$ cat config.mk
export PLATFORM = asap7
export DESIGN_NAME = sumsq_serial
export DESIGN_NICKNAME = d
export VERILOG_FILES = /design/src/rtl/sumsq_serial.sv
export SDC_FILE = /design/constraint.sdc
export NUM_CORES = 1
export LEC_CHECK = 0
export BUFFER_PORTS_ARGS = -buffer_cell BUFx2_ASAP7_75t_R
export CAP_MARGIN = 30
export CORE_MARGIN = 3
export CORE_UTILIZATION = 49
export CORNER = WC
export CTS_CLUSTER_SIZE = 10
export DETAILED_ROUTE_END_ITERATION = 8
export PLACE_DENSITY = 0.72
export SLEW_MARGIN = 25
export SYNTH_ARGS = -nofsm -noshare
export SYNTH_HDL_FRONTEND = slang
export SYNTH_SLANG_ARGS = --single-unit
$ cat constraint.sdc
# times in ps, capacitances in fF
create_clock -name clk -period 840 [get_ports clk]
set_input_delay 210 -clock clk [delete_from_list [all_inputs] [get_ports clk]]
set_output_delay 210 -clock clk [all_outputs]
set_load 3 [all_outputs]
$ cat src/rtl/sumsq_serial.sv
// Serial sum-of-squares: x*x + y*y via a one-bit-per-clock shift-add multiplier.
// The result is presented to the square-root stage over a valid/ready handshake.
//
// state | meaning
// IDLE  | waiting for operands, in_ready high
// SQ_X  | accumulating X*X, one multiplier bit per clock
// SQ_Y  | accumulating Y*Y into the same accumulator
// DONE  | result valid, holding until downstream accepts
module sumsq_serial #(
    parameter int WIDTH = 8
) (
    input  logic               clk,
    input  logic               rst_n,
    input  logic               in_valid,
    output logic               in_ready,
    input  logic [WIDTH-1:0]   x_in,
    input  logic [WIDTH-1:0]   y_in,
    output logic               out_valid,
    input  logic               out_ready,
    output logic [2*WIDTH:0]   sumsq_out,
    output logic               busy
);

    localparam int AW = 2 * WIDTH + 1;
    localparam int CW = (WIDTH > 1) ? $clog2(WIDTH) : 1;

    typedef enum logic [1:0] {
        IDLE = 2'd0,
        SQ_X = 2'd1,
        SQ_Y = 2'd2,
        DONE = 2'd3
    } state_t;

    state_t         state;
    state_t         state_nxt;
    logic [WIDTH-1:0] op_x;
    logic [WIDTH-1:0] op_y;
    logic [WIDTH-1:0] mcand;
    logic [AW-1:0]  acc;
    logic [AW-1:0]  addend;
    logic [AW-1:0]  acc_sum;
    logic [CW-1:0]  cnt;
    logic           last_bit;

    // Each square uses the same operand as multiplicand and multiplier.
    assign mcand    = (state == SQ_Y) ? op_y : op_x;
    assign addend   = mcand[cnt] ? (AW'(mcand) << cnt) : '0;
    assign acc_sum  = acc + addend;
    assign last_bit = (cnt == CW'(WIDTH - 1));

    always_ff @(posedge clk) begin
        if (!rst_n) begin
            state <= IDLE;
        end else begin
            state <= state_nxt;
        end
    end

    always_comb begin
        state_nxt = state;
        case (state)
            IDLE: if (in_valid) state_nxt = SQ_X;
            SQ_X: if (last_bit) state_nxt = SQ_Y;
            SQ_Y: if (last_bit) state_nxt = DONE;
            DONE: if (out_ready) state_nxt = IDLE;
            default: state_nxt = IDLE;
        endcase
    end

    always_comb begin
        in_ready  = (state == IDLE);
        out_valid = (state == DONE);
        busy      = (state != IDLE);
    end

    always_ff @(posedge clk) begin
        if (!rst_n) begin
            op_x      <= '0;
            op_y      <= '0;
            acc       <= '0;
            cnt       <= '0;
            sumsq_out <= '0;
        end else begin
            case (state)
                IDLE: begin
                    if (in_valid) begin
                        op_x <= x_in;
                        op_y <= y_in;
                        acc  <= '0;
                        cnt  <= '0;
                    end
                end
                SQ_X: begin
                    acc <= acc_sum;
                    cnt <= last_bit ? '0 : cnt + CW'(1);
                end
                SQ_Y: begin
                    acc <= acc_sum;
                    cnt <= last_bit ? '0 : cnt + CW'(1);
                    if (last_bit) sumsq_out <= acc_sum;
                end
                default: ;
            endcase
        end
    end

endmodule

# Word-level counts from Yosys, hierarchy flattened

Cells that the tools add are included.

Bits in registers: 55
Output and inout port bits: 20

$add $sub $neg: 2
Order comparisons: 1
Equal/unequal tests: 8
Shift-type cells: 1
Muxes and demuxes: 14
Reductions and logical operators: 8

Operator list:

| kind                | count |
|---|---|
| $mux 17             | 2 |
| $pmux 17 s2         | 1 |
| $add 17x17->17      | 1 |
| $shl 8x3->17        | 1 |
| $mux 2              | 4 |
| $mux 8              | 1 |
| $pmux 2 s4          | 1 |
| $mux 3              | 2 |
| $ne 2x2->1 const B  | 3 |
| $pmux 3 s2          | 1 |
| $reduce_and 2->1    | 3 |
| $eq 2x2->1 const B  | 2 |
| $lt 3x4->1 const B  | 1 |
| $reduce_and 4->1    | 1 |
| $reduce_bool 2->1   | 2 |
| $add 3x1->3 const B | 1 |
| $bmux 1 s3          | 1 |
| $eq 3x3->1 const B  | 1 |
| $eq 2x1->1 const B  | 1 |
| $logic_not 2->1     | 1 |
| $ne 2x1->1 const B  | 1 |
| $reduce_or 2->1     | 1 |
| $mux 1              | 1 |

# Logic depth before layout (Yosys ltp)

Gate-level depths: netlist of the first run.

Depth in word-level cells: 7
Gate-level depth with buffers: 17
Gate-level depth less buffers: 15

# Worst setup path after synthesis of the first run

Ideal clock, no wire load.

Kind: reg2reg
Start point: register state[1]
End point: register sumsq_out[14]
Library setup time: 28.8 ps
Arrival time: 792.0 ps
Required time: 811.2 ps
Slack: 19.3 ps
Stages on the path, launching flop included: 17
Period minus slack after synthesis: 820.7 ps
Cells stage by stage: DFFHQNx1 > BUFx3 > BUFx2 > OR3x1 > AND5x1 > INVx1 > FAx1 > INVx1 > AO21x1 > AO31x2 > AO21x1 > AO31x2 > AO31x2 > OA221x2 > NOR2x1 > AND5x1 > OA31x2

Word-level cells in the longest chain between the ends: 6
Elaborated cells between the ends (all ways): 8
Those cells by class: add/sub: 1; eq/ne: 1; shift: 1; mux: 4; reduce/logical: 1

Ends and longest elaborated chain:

| what                         | RTL line | source |
|---|---|---|
| start, declared              | 34       | `state_t state;` |
| start signal, assigned       | 55       | `state <= state_nxt;` |
| $eq 2x2->1 (*)               | 46, 84   |  |
| $mux 8                       | 46       | `assign mcand = (state == SQ_Y) ? op_y : op_x;` |
| $bmux 1 s3                   | 47       | `assign addend = mcand[cnt] ? (AW'(mcand) << cnt) : '0;` |
| $mux 1 (implied by the code) | 47       |  |
| $mux 17                      | 47       |  |
| $add 17x17->17               | 48       | `assign acc_sum = acc + addend;` |
| end signal, assigned         | 100      | `if (last_bit) sumsq_out <= acc_sum;` |
| end, declared                | 20       | `output logic [2*WIDTH:0] sumsq_out,` |

Mark *: on every way between the ends. The rest lies on a longest branch, timed or not. The select of a mux whose other input is x is not followed.
A chain may end at the register's enable or synchronous reset.

# Worst setup path after layout of the first run

Ends and elaborated chain as after synthesis.

==> summary.md, run 1 <==
| Metric | Value |
|---|---|
| Status | complete, no violations |
| Nets@finish | ~570 |
| Worst path arrival time | 884 ps |
| Crit. End Element | register |
| Cts hold-fix bufs | 0 |
| CP delay by family, top | compound AO/OA/AOI/OAI gates |
| IO Count | 40 |
| Vias | ~5000 |
| P_int | between 0.09 and 0.1 mW |
| Net Sw Frac | 32.5% |
| Register bit total from synthesis | between 50 and 60 |
| Share of cells above drive strength 1 | about two fifths |
| Tmin final | between 800 and 900 ps |
| Layout Cells excl Fill | about 630 |
| Avg Cell Area, Syn | between 0.1 and 0.15 um2 |
| Routability cong. | roughly 0.60 |
| Number of synthesis warnings | 1 |
| Startpoint types | register |
| Final worst setup slack | about 27 ps |
| CORE AREA | 131 um2 |
| Die ar. | 309 um2 |
| Clock transition at path regs | 48 ps |
| Synth top area share | between 20% and 30% |
| FFs w/ async S/R, synth | 0% |
| Worst skew pair latency | between 90 and 100 ps |
| Fin util | a little over half |
| # rows | 42 |
| Clock Skew | approximately 6.4 ps |
| Critical path's largest stage delay | 102 ps |
| N_diodes | 0 |
| Largest net degree at the start of global routing | 32 |
| Place WS | between 20 and 30 ps |
| Unrepaired setup endpoints after global routing | false |
| Area Overhead vs Synth | 4.03% |
| Total track usage | ~5.4% |
| Power Density | roughly 2000 nW/um2 |
| Final hold violation count | 0 |
| FILL cells | ~700 |
| CP dominant cell by count | AO31x2 |
| Final Max Tran Viols | 0 |
| Chip Height | 17.6 um |
| Drc violations | 0 |
| CP max FO | 22 |
| Clock buffers created by TritonCTS | 5 |
| Post-DP HPWL | roughly 1100 um |
| Clk sinks | 55 |
| Maximum VDD drop | 786 uV |
| Starting DRT DRC Count | approximately 170 |
| Slowest CP cell | DFFHQNx1 |
| Initial core utilization | between 50% and 60% |
| Aggregate global routing overflow | 0 |
| Worst Hold Margin | between 100 and 150 ps |
| Setup TNS | 0 ps |
| Max Cap Violations | 0 |
| Final WL | about 1400 um |
| Yosys cell types | 45 |
| Critical Path RT | around 910 ps |
| Fmax | between 1 and 1.5 GHz |
| CTS tree | built |
| Setup violations, final | 0 |
| First-pass GRT wire length | 2180 um |
| Normalized max-slew margin | slightly below 40% |
| Prevailing post-synth register cell | DFFHQNx1 |
| Design area | 68.5 um2 |
| Vias in the first global route | 4391 |
| Area after DPL | 67.7 um2 |
| I/O Buffers | 39 |
| Mapped cell area | 65.8 um2 |
| Max Buffers Root-to-Sink | 2 |
| Power Total | 0.139 mW |
| Post-Synthesis Cells | around 550 |
| Clock root cell | BUFx4 |
| Wire per inst | about 2.2 um |
| Synth area leaders | DFFHQNx1 (24%), OA211x2 (6.2%), NAND2x1 (5.8%) |
| CP Cell Sequence | BUFx4f > OR3x1 > AND5x1 > INVx1 > FAx1 > INVx1 > AO21x1 > AO31x2 > AO21x1 > AO31x2 > AO31x2 > OA221x2 > NOR2x1 > AND5x1 > OA31x2 |
| DR vias/cell | between 7 and 8 |
| Worst path buffer plus inverter count | 3 |
| Clock share of power | a little under a quarter |
| Post-Syn Nets | 570 |
| H-tree depth | 2 |
| NetSw | 0.0454 mW |
| Slew @ Worst Pin | 195 ps |
| DP Cell Count | 625 |
| Final period util | between 90% and 100% |
| Drt pass-1 iters | 4 |
| Critical path class | register to register |
| Seq/Total Area, Yosys | between 20% and 30% |
| Logic pwr share | slightly below 30% |
| Seq pwr share | 48.3% |
| P_leak | ~900 nW |
| Largest area contributor in the netlist | DFFHQNx1 |
| Die X | around 18 um |
| Routed Antenna Nets | 0 |
| HP Class | register to register |
registers in the layout, summed over array words and instances (netlist names):
signal / count
op_y: 8
sumsq_out: 17
cnt: 3
op_x: 8
acc: 17
state: 2
path summary, 6_finish.rpt:
kind,slack (ps),from,endpoint,cells past startpoint
setup / recovery,27,state[1]$_SDFFE_PN0P_,sumsq_out[14]$_SDFFE_PN0P_,15
hold / removal,114,sumsq_out[11]$_SDFFE_PN0P_,sumsq_out[11]$_SDFFE_PN0P_,3
setup reg to reg,27,state[1]$_SDFFE_PN0P_,sumsq_out[14]$_SDFFE_PN0P_,15
hold reg to reg,114,sumsq_out[11]$_SDFFE_PN0P_,sumsq_out[11]$_SDFFE_PN0P_,3
synth_stat cells, types with 3 or more instances:
library cell and count:
AO22x1 7, OA211x2 35, AND4x1 7, OA33x2 7, AO221x1 6, OR4x1 6
OA31x2 7, BUFx2 50, AND5x1 4, OAI22x1 3, NOR2x1 13, OR5x1 8
BUFx3 7, OR2x2 15, NAND2x1 44, AOI21x1 4, AND3x1 32, DFFHQNx1 55
AO211x2 5, AO32x1 6, AO21x1 28, INVx1 48, OR3x1 31, AND2x2 30
OAI21x1 5, XNOR2x1 3, NOR3x1 7, OA21x2 32, AO31x2 6, XNOR2x2 12
MAJx2 5, XOR2x2 4
layer usage:
layer / part of all wire, % / vias to the layer above / global-route usage (%) / wire length, um
M5: 3.0 / 0 / 1.18 / 42
M7: 0 / - / 0 / 0
M6: 0 / 0 / 0 / 0
M1: - / 1942 / - / -
M4: 13 / 46 / 2.77 / 179
M2: 38 / 2705 / 11.6 / 521
M3: 46 / 309 / 10.5 / 640
logic make-up after synthesis:
group           share of synthesized area, %
simple gates                            28.2
compound gates                          30.7
buf+inv                                 10.8
flops                                   24.4
xor+xnor                                4.70
fa+ha+maj                               1.31
tightest hold or removal path, cell delays in order, from the launching register on:
cell and delay, ps:
DFFHQNx1 78, INVx1 15, AND3x1 23, AO21x1 26
cells in the final DEF, fill, tap and decap left out, types with 2 or more instances in the layout:
master	count
BUFx4f	3
XNOR2x1	3
MAJx2	5
AND2x2	30
NOR3x1	7
OA31x2	7
BUFx4	5
XNOR2x2	12
OA21x2	32
INVx3	2
AO211x2	5
NOR2x1	13
OR4x1	6
AO22x1	7
AO21x1	28
AND5x1	4
INVx1	48
OR2x2	15
OA33x2	7
AOI211x1	2
XOR2x2	4
AND4x1	7
OR5x1	8
OAI21x1	5
AO221x1	6
BUFx6f	2
OR3x1	31
BUFx2	47
DFFHQNx1	55
OA211x2	35
NAND2x1	44
AND3x1	32
AO31x2	6
AO32x1	6
OAI22x1	3
AOI21x1	4
layout make-up:
type	instances	area (um2)	area share (%)
repair buffers	53	4.24	6.20
flip-flops and latches	55	16.0	23.4
multi-input cells	382	42.7	62.3
inverters	51	2.30	3.37
clock inverters	1	0.117	0.170
well taps	84	2.45	3.58
clock buffers	6	0.627	0.916
power by group through the flow:
stage          combinational (mW)  sequential, mW  clock (mW)
3_5_place_dp               0.0402          0.0700           0
6_report                   0.0406          0.0674      0.0315
2_1_floorplan              0.0376          0.0697           0
5_1_grt                    0.0426          0.0676      0.0334
3_3_place_gp               0.0396          0.0701           0
4_1_cts                    0.0404          0.0674      0.0316
what timing repair did:
| action | CTS | global route |
|---|---|---|
| setup buffers | 0 | 0 |
| endpoints found under the setup margin | 0 | 2 |
| resized for setup | 0 | 2 |
Power figures use the tool's default switching activity.
==> run 2, diff against run 1 <==
Settings changed: CORE_UTILIZATION 49 to 40, PLACE_DENSITY 0.72 to unset.
==> summary.md, run 2 (synthesized netlist as in run 1, its figures left out) <==
| Metric | Value |
|---|---|
| Clock buffers created by TritonCTS | 5 (unchanged) |
| Vias | 4928 (-1.5%) |
| Clock Skew | 7.38 ps (+1.02 ps) |
| M3 wire length | 671 um (+4.8%) |
| Largest net degree at the start of global routing | 32 (unchanged) |
| Clock root cell | BUFx4 |
| P_leak | 899 nW (-0.25%) |
| HP Class | register to register |
| Final Max Tran Viols | 0 (unchanged) |
| Setup violations, final | 0 (unchanged) |
| Power Density | 2040 nW/um2 (about the same) |
| Drc violations | 0 (unchanged) |
| Die ar. | 354 um2 (+15%) |
| Routability cong. | 0.569 (-5.2%) |
| Final period util | 97.1% (+0.36 points) |
| Setup TNS | 0 ps (unchanged) |
| Die X | 18.8 um (+7.0%) |
| Max Buffers Root-to-Sink | 2 (unchanged) |
| Slew @ Worst Pin | 199 ps (+4.31 ps) |
| Final WL | 1460 um (+5.6%) |
| Post-DP HPWL | 1150 um (+6.1%) |
| First-pass GRT wire length | 2320 um (+6.4%) |
| Aggregate global routing overflow | 0 (unchanged) |
| Hold depth | 3 (unchanged) |
| Critical path's largest stage delay | 99 ps (-3 ps) |
| Max Cap Violations | 0 (unchanged) |
| # rows | 46 (+9.5%) |
| Cts hold-fix bufs | 0 (unchanged) |
| Fmax | 1.23 GHz (-0.37%) |
| Share of cells above drive strength 1 | 41.6% (+0.32 points) |
| CP Cell Sequence | BUFx3 > AO211x2 > AND5x1 > AO211x2 > BUFx2 > NOR3x1 > OR3x1 > OR5x1 > OR4x1 > NAND2x1 > AND5x1 > OR3x2 |
| Starting DRT DRC Count | 159 (-7.6%) |
| R2R cell count | 12 (-3) |
| Critical Path RT | 916 ps (+4 ps) |
| Status | complete, no violations |
| Drt pass-1 iters | 4 (unchanged) |
| Slowest CP cell | DFFHQNx1 |
| Wire per inst | 2.27 um (+3.8%) |
| Unrepaired setup endpoints after global routing | false |
| Design area | 68.8 um2 (+0.51%) |
| Startpoint types | register |
| CP max FO | 21 (-4.5%) |
| Vias in the first global route | 4424 (+0.75%) |
| CTS tree | built |
| Routed Antenna Nets | 0 (unchanged) |
| Total track usage | 4.88% (-0.49 points) |
| M4 wire len | 170 um (-5.0%) |
| Tmin final | 816 ps (+2.99 ps) |
| Area Overhead vs Synth | 4.56% |
| Biggest regs | acc x17, sumsq_out x17 |
| Normalized max-slew margin | 37.8% (-1.3 points) |
| Worst skew pair latency | 91 ps (about the same) |
| WL M2 | 590 um (+13%) |
| Nets@finish | 571 (+0.35%) |
| Chip Height | 18.8 um (+7.0%) |
| Area after DPL | 67.8 um2 (+0.17%) |
| Final hold violation count | 0 (unchanged) |
| FILL cells | 808 (+19%) |
| IO Count | 40 (unchanged) |
| H-tree depth | 2 (unchanged) |
| Maximum VDD drop | 720 uV (-8.4%) |
| Clock transition at path regs | 50 ps (+2 ps) |
| Worst path arrival time | 891 ps (+7 ps) |
| Initial core utilization | 41.4% (-8.8 points) |
| Most common cell after layout, fill and taps aside | DFFHQNx1 |
| Critical path class | register to register |
| Most frequent cells in the layout | DFFHQNx1 (55), BUFx2 (51), INVx1 (48) |
| DR vias/cell | 7.66 (-3.2%) |
| Clk sinks | 55 (unchanged) |
| N_diodes | 0 (unchanged) |
| I/O Buffers | 39 (unchanged) |
| Crit. End Element | register |
| CORE AREA | 159 um2 (+21%) |
-- run 2: cell count changes in the layout (fill, tap and decap cells not counted) --
cell and delta:
INVx3 +2, BUFx4f -2, BUFx3 +2, INVx6 -1, BUFx6f -2, CKINVDCx6p67 +1
BUFx2 +4, BUFx10 -1
-- run 2: what timing repair did --
action,in CTS,in global routing
gates resized for setup,0,1
setup endpoints to repair,0,2
setup buffers,0,0
endpoints found under the hold margin,0,0
-- run 2: metrics by stage --
stage	power (mW)	hold slack, ps	cells	util, %	setup WS (ps)
floorplan	0.107	115	549	-	19.3
global placement	0.110	113	635	42.6	43.0
detailed placement	0.110	113	635	42.6	30.2
CTS	0.141	113	643	43.3	21.4
global route	0.145	117	643	43.3	0.273
finish	0.140	114	643	43.3	24.3
-- run 2: area by class of cell --
| class | count | area, um2 | share of cell area (%) |
|---|---|---|---|
| timing repair buffer | 55 | 4.10 | 5.95 |
| multi-input combinational | 382 | 42.7 | 62.0 |
| clock buffer | 5 | 0.510 | 0.742 |
| sequential | 55 | 16.0 | 23.3 |
| clock inverter | 3 | 0.496 | 0.720 |
| tap | 92 | 2.68 | 3.90 |
| inverter | 51 | 2.30 | 3.35 |
-- run 2: critical path, delay by kind of cell (launching register included) --
kind / cells / cell delay, ps
AND/OR/NAND/NOR: 8 / 462
flip-flops: 1 / 99
AO/OA/AOI/OAI: 2 / 109
buffers and inverters: 2 / 123
-- run 2: per-layer routing --
metal  track usage, %  vias up  share of wire [%]
M4               2.28       30                 12
M5              0.962        2                2.0
M7                  0        -                  0
M6                  0        0                  0
M1                  -     1948                  -
M3               9.25      269                 46
M2               11.1     2679                 40
-- run 2: power breakdown --
| group | internal, mW | leakage [nW] | total, mW | switching [mW] |
|---|---|---|---|---|
| logic | 0.0173 | 743 | 0.0403 | 0.0222 |
| clock network | 0.0103 | 12.7 | 0.0325 | 0.0222 |
| registers | 0.0645 | 143 | 0.0675 | 0.00282 |
-- run 2: worst paths after layout --
| kind | to | slack, ps | from |
|---|---|---|---|
| min reg2reg | sumsq_out[9]$_SDFFE_PN0P_ | 114 | sumsq_out[9]$_SDFFE_PN0P_ |
| min | sumsq_out[9]$_SDFFE_PN0P_ | 114 | sumsq_out[9]$_SDFFE_PN0P_ |
| max reg2reg | sumsq_out[16]$_SDFFE_PN0P_ | 24 | state[0]$_SDFFE_PN0P_ |
| max | sumsq_out[16]$_SDFFE_PN0P_ | 24 | state[0]$_SDFFE_PN0P_ |
==> run 3, diff against run 2 <==
Settings changed: CORE_UTILIZATION 40 to 55, PLACE_DENSITY set to 0.79.
==> summary.md, run 3 (synthesized netlist as in run 1, its figures left out) <==
| Metric | Value |
|---|---|
| Final hold violation count | 0 (unchanged) |
| Post-DP HPWL | 1100 um (-4.4%) |
| Place WS | 41.5 ps (+11.2 ps) |
| Startpoint types | register |
| Normalized max-slew margin | 39.2% (+1.4 points) |
| Most frequent cells in the layout | DFFHQNx1 (55), INVx1 (48), BUFx2 (47) |
| Routability cong. | 0.608 (+6.9%) |
| Crit. End Element | register |
| HP Class | register to register |
| Cts hold-fix bufs | 0 (unchanged) |
| Routed Antenna Nets | 0 (unchanged) |
| First-pass GRT wire length | 2220 um (-4.0%) |
| Critical path class | register to register |
| I/O Buffers | 39 (unchanged) |
| Die ar. | 287 um2 (-19%) |
| Status | complete, no violations |
| Clock Skew | 9.42 ps (+2.04 ps) |
| Unrepaired setup endpoints after global routing | false |
| Power Density | 2060 nW/um2 (+0.89%) |
| Post-CTS Setup Repair Bufs | 0 (unchanged) |
| Clock transition at path regs | 51 ps (about the same) |
| Max Cap Violations | 0 (unchanged) |
| Critical Path RT | 911 ps (-5 ps) |
| Final worst setup slack | 28.4 ps (+4.09 ps) |
| Fmax | 1.23 GHz (+0.50%) |
| DP Cell Count | 619 (-2.5%) |
| Clock buffers created by TritonCTS | 5 (unchanged) |
| CTS-repair resized insts | 0 (unchanged) |
| Maximum VDD drop | 1290 uV (+79%) |
| Fin util | 59.6% (+16 points) |
| Max Buffers Root-to-Sink | 2 (unchanged) |
| Nets@finish | 569 (-0.35%) |
| Most common cell after layout, fill and taps aside | DFFHQNx1 |
| Setup TNS | 0 ps (unchanged) |
| CORE AREA | 115 um2 (-28%) |
| Layout Cells excl Fill | 627 (-2.5%) |
| Chip Height | 16.9 um (-10%) |
| Area after DPL | 67.4 um2 (-0.47%) |
| Power Total | 0.141 mW (+0.46%) |
| Aggregate global routing overflow | 0 (unchanged) |
| Clk sinks | 55 (unchanged) |
| Final period util | 96.6% (-0.49 points) |
| Setup violations, final | 0 (unchanged) |
| Final WL | 1410 um (-3.8%) |
| Drt pass-1 iters | 4 (unchanged) |
| Wire per inst | 2.24 um (-1.3%) |
| Total track usage | 5.82% (+0.94 points) |
| N_diodes | 0 (unchanged) |
| Tmin final | 812 ps (-4.09 ps) |
| Drc violations | 0 (unchanged) |
| Worst skew pair latency | 91 ps (about the same) |
| Vias | 5002 (+1.5%) |
| P_leak | 901 nW (+0.26%) |
| Share of cells above drive strength 1 | 41.3% (-0.21 points) |
| Slew @ Worst Pin | 195 ps (-4.53 ps) |
| Starting DRT DRC Count | 134 (-16%) |
| Worst Hold Margin | 114 ps (-0.263 ps) |
| Area Overhead vs Synth | 4.12% |
| CP max FO | 21 (unchanged) |
| CTS tree | built |
| IO Count | 40 (unchanged) |
| Vias in the first global route | 4486 (+1.4%) |
| Die X | 16.9 um (-10%) |
| Clock root cell | BUFx4 |
| Design area | 68.5 um2 (-0.42%) |
| DR vias/cell | 7.98 (+4.1%) |
| Biggest regs | acc x17, sumsq_out x17 |
| Largest net degree at the start of global routing | 32 (unchanged) |
| Final Max Tran Viols | 0 (unchanged) |
| Worst path arrival time | 882 ps (-9 ps) |
| # rows | 39 (-15%) |
| H-tree depth | 2 (unchanged) |
| Initial core utilization | 57.3% (+16 points) |
==> run 3: layout make-up <==
class,instances,area [um2]
Sequential cell,55,16.0
Tap cell,78,2.27
Inverter,51,2.30
Clock buffer,6,0.627
Clock inverter,2,0.437
Fill cell,609,46.3
Timing Repair Buffer,53,4.16
Multi-Input combinational cell,382,42.7
==> run 3: worst max-delay path, cell delays in order, from the launching register on <==
cell      delay [ps]
DFFHQNx1         106
BUFx5             66
OAI21x1           35
AND5x1            73
INVx1             27
FAx1              51
INVx1             42
AO21x1            41
AO31x2            33
AO21x1            43
AO31x2            36
AO31x2            36
OA221x2           62
NOR2x1            27
AND5x1            66
OA31x2            44
==> run 3: power by group <==
group / switching (mW) / leakage, nW / internal (mW)
Sequential: 0.00267 / 143 / 0.0645
Combinational: 0.0223 / 744 / 0.0175
Clock: 0.0214 / 14.2 / 0.0117
==> run 3: final timing paths <==
kind / depth (start not counted) / slack [ps] / to / from
setup / recovery: 15 / 28 / sumsq_out[14]$_SDFFE_PN0P_ / state[1]$_SDFFE_PN0P_
setup reg to reg: 15 / 28 / sumsq_out[14]$_SDFFE_PN0P_ / state[1]$_SDFFE_PN0P_
hold / removal: 3 / 114 / sumsq_out[12]$_SDFFE_PN0P_ / sumsq_out[12]$_SDFFE_PN0P_
hold reg to reg: 3 / 114 / sumsq_out[12]$_SDFFE_PN0P_ / sumsq_out[12]$_SDFFE_PN0P_
==> run 3: per-layer routing <==
layer | global-route usage, % | wire, um | vias up
M7 | 0 | 0 | -
M6 | 0 | 0 | 0
M5 | 1.25 | 30 | 2
M4 | 2.78 | 196 | 26
M3 | 11.6 | 683 | 357
M2 | 12.6 | 496 | 2673
M1 | - | - | 1944
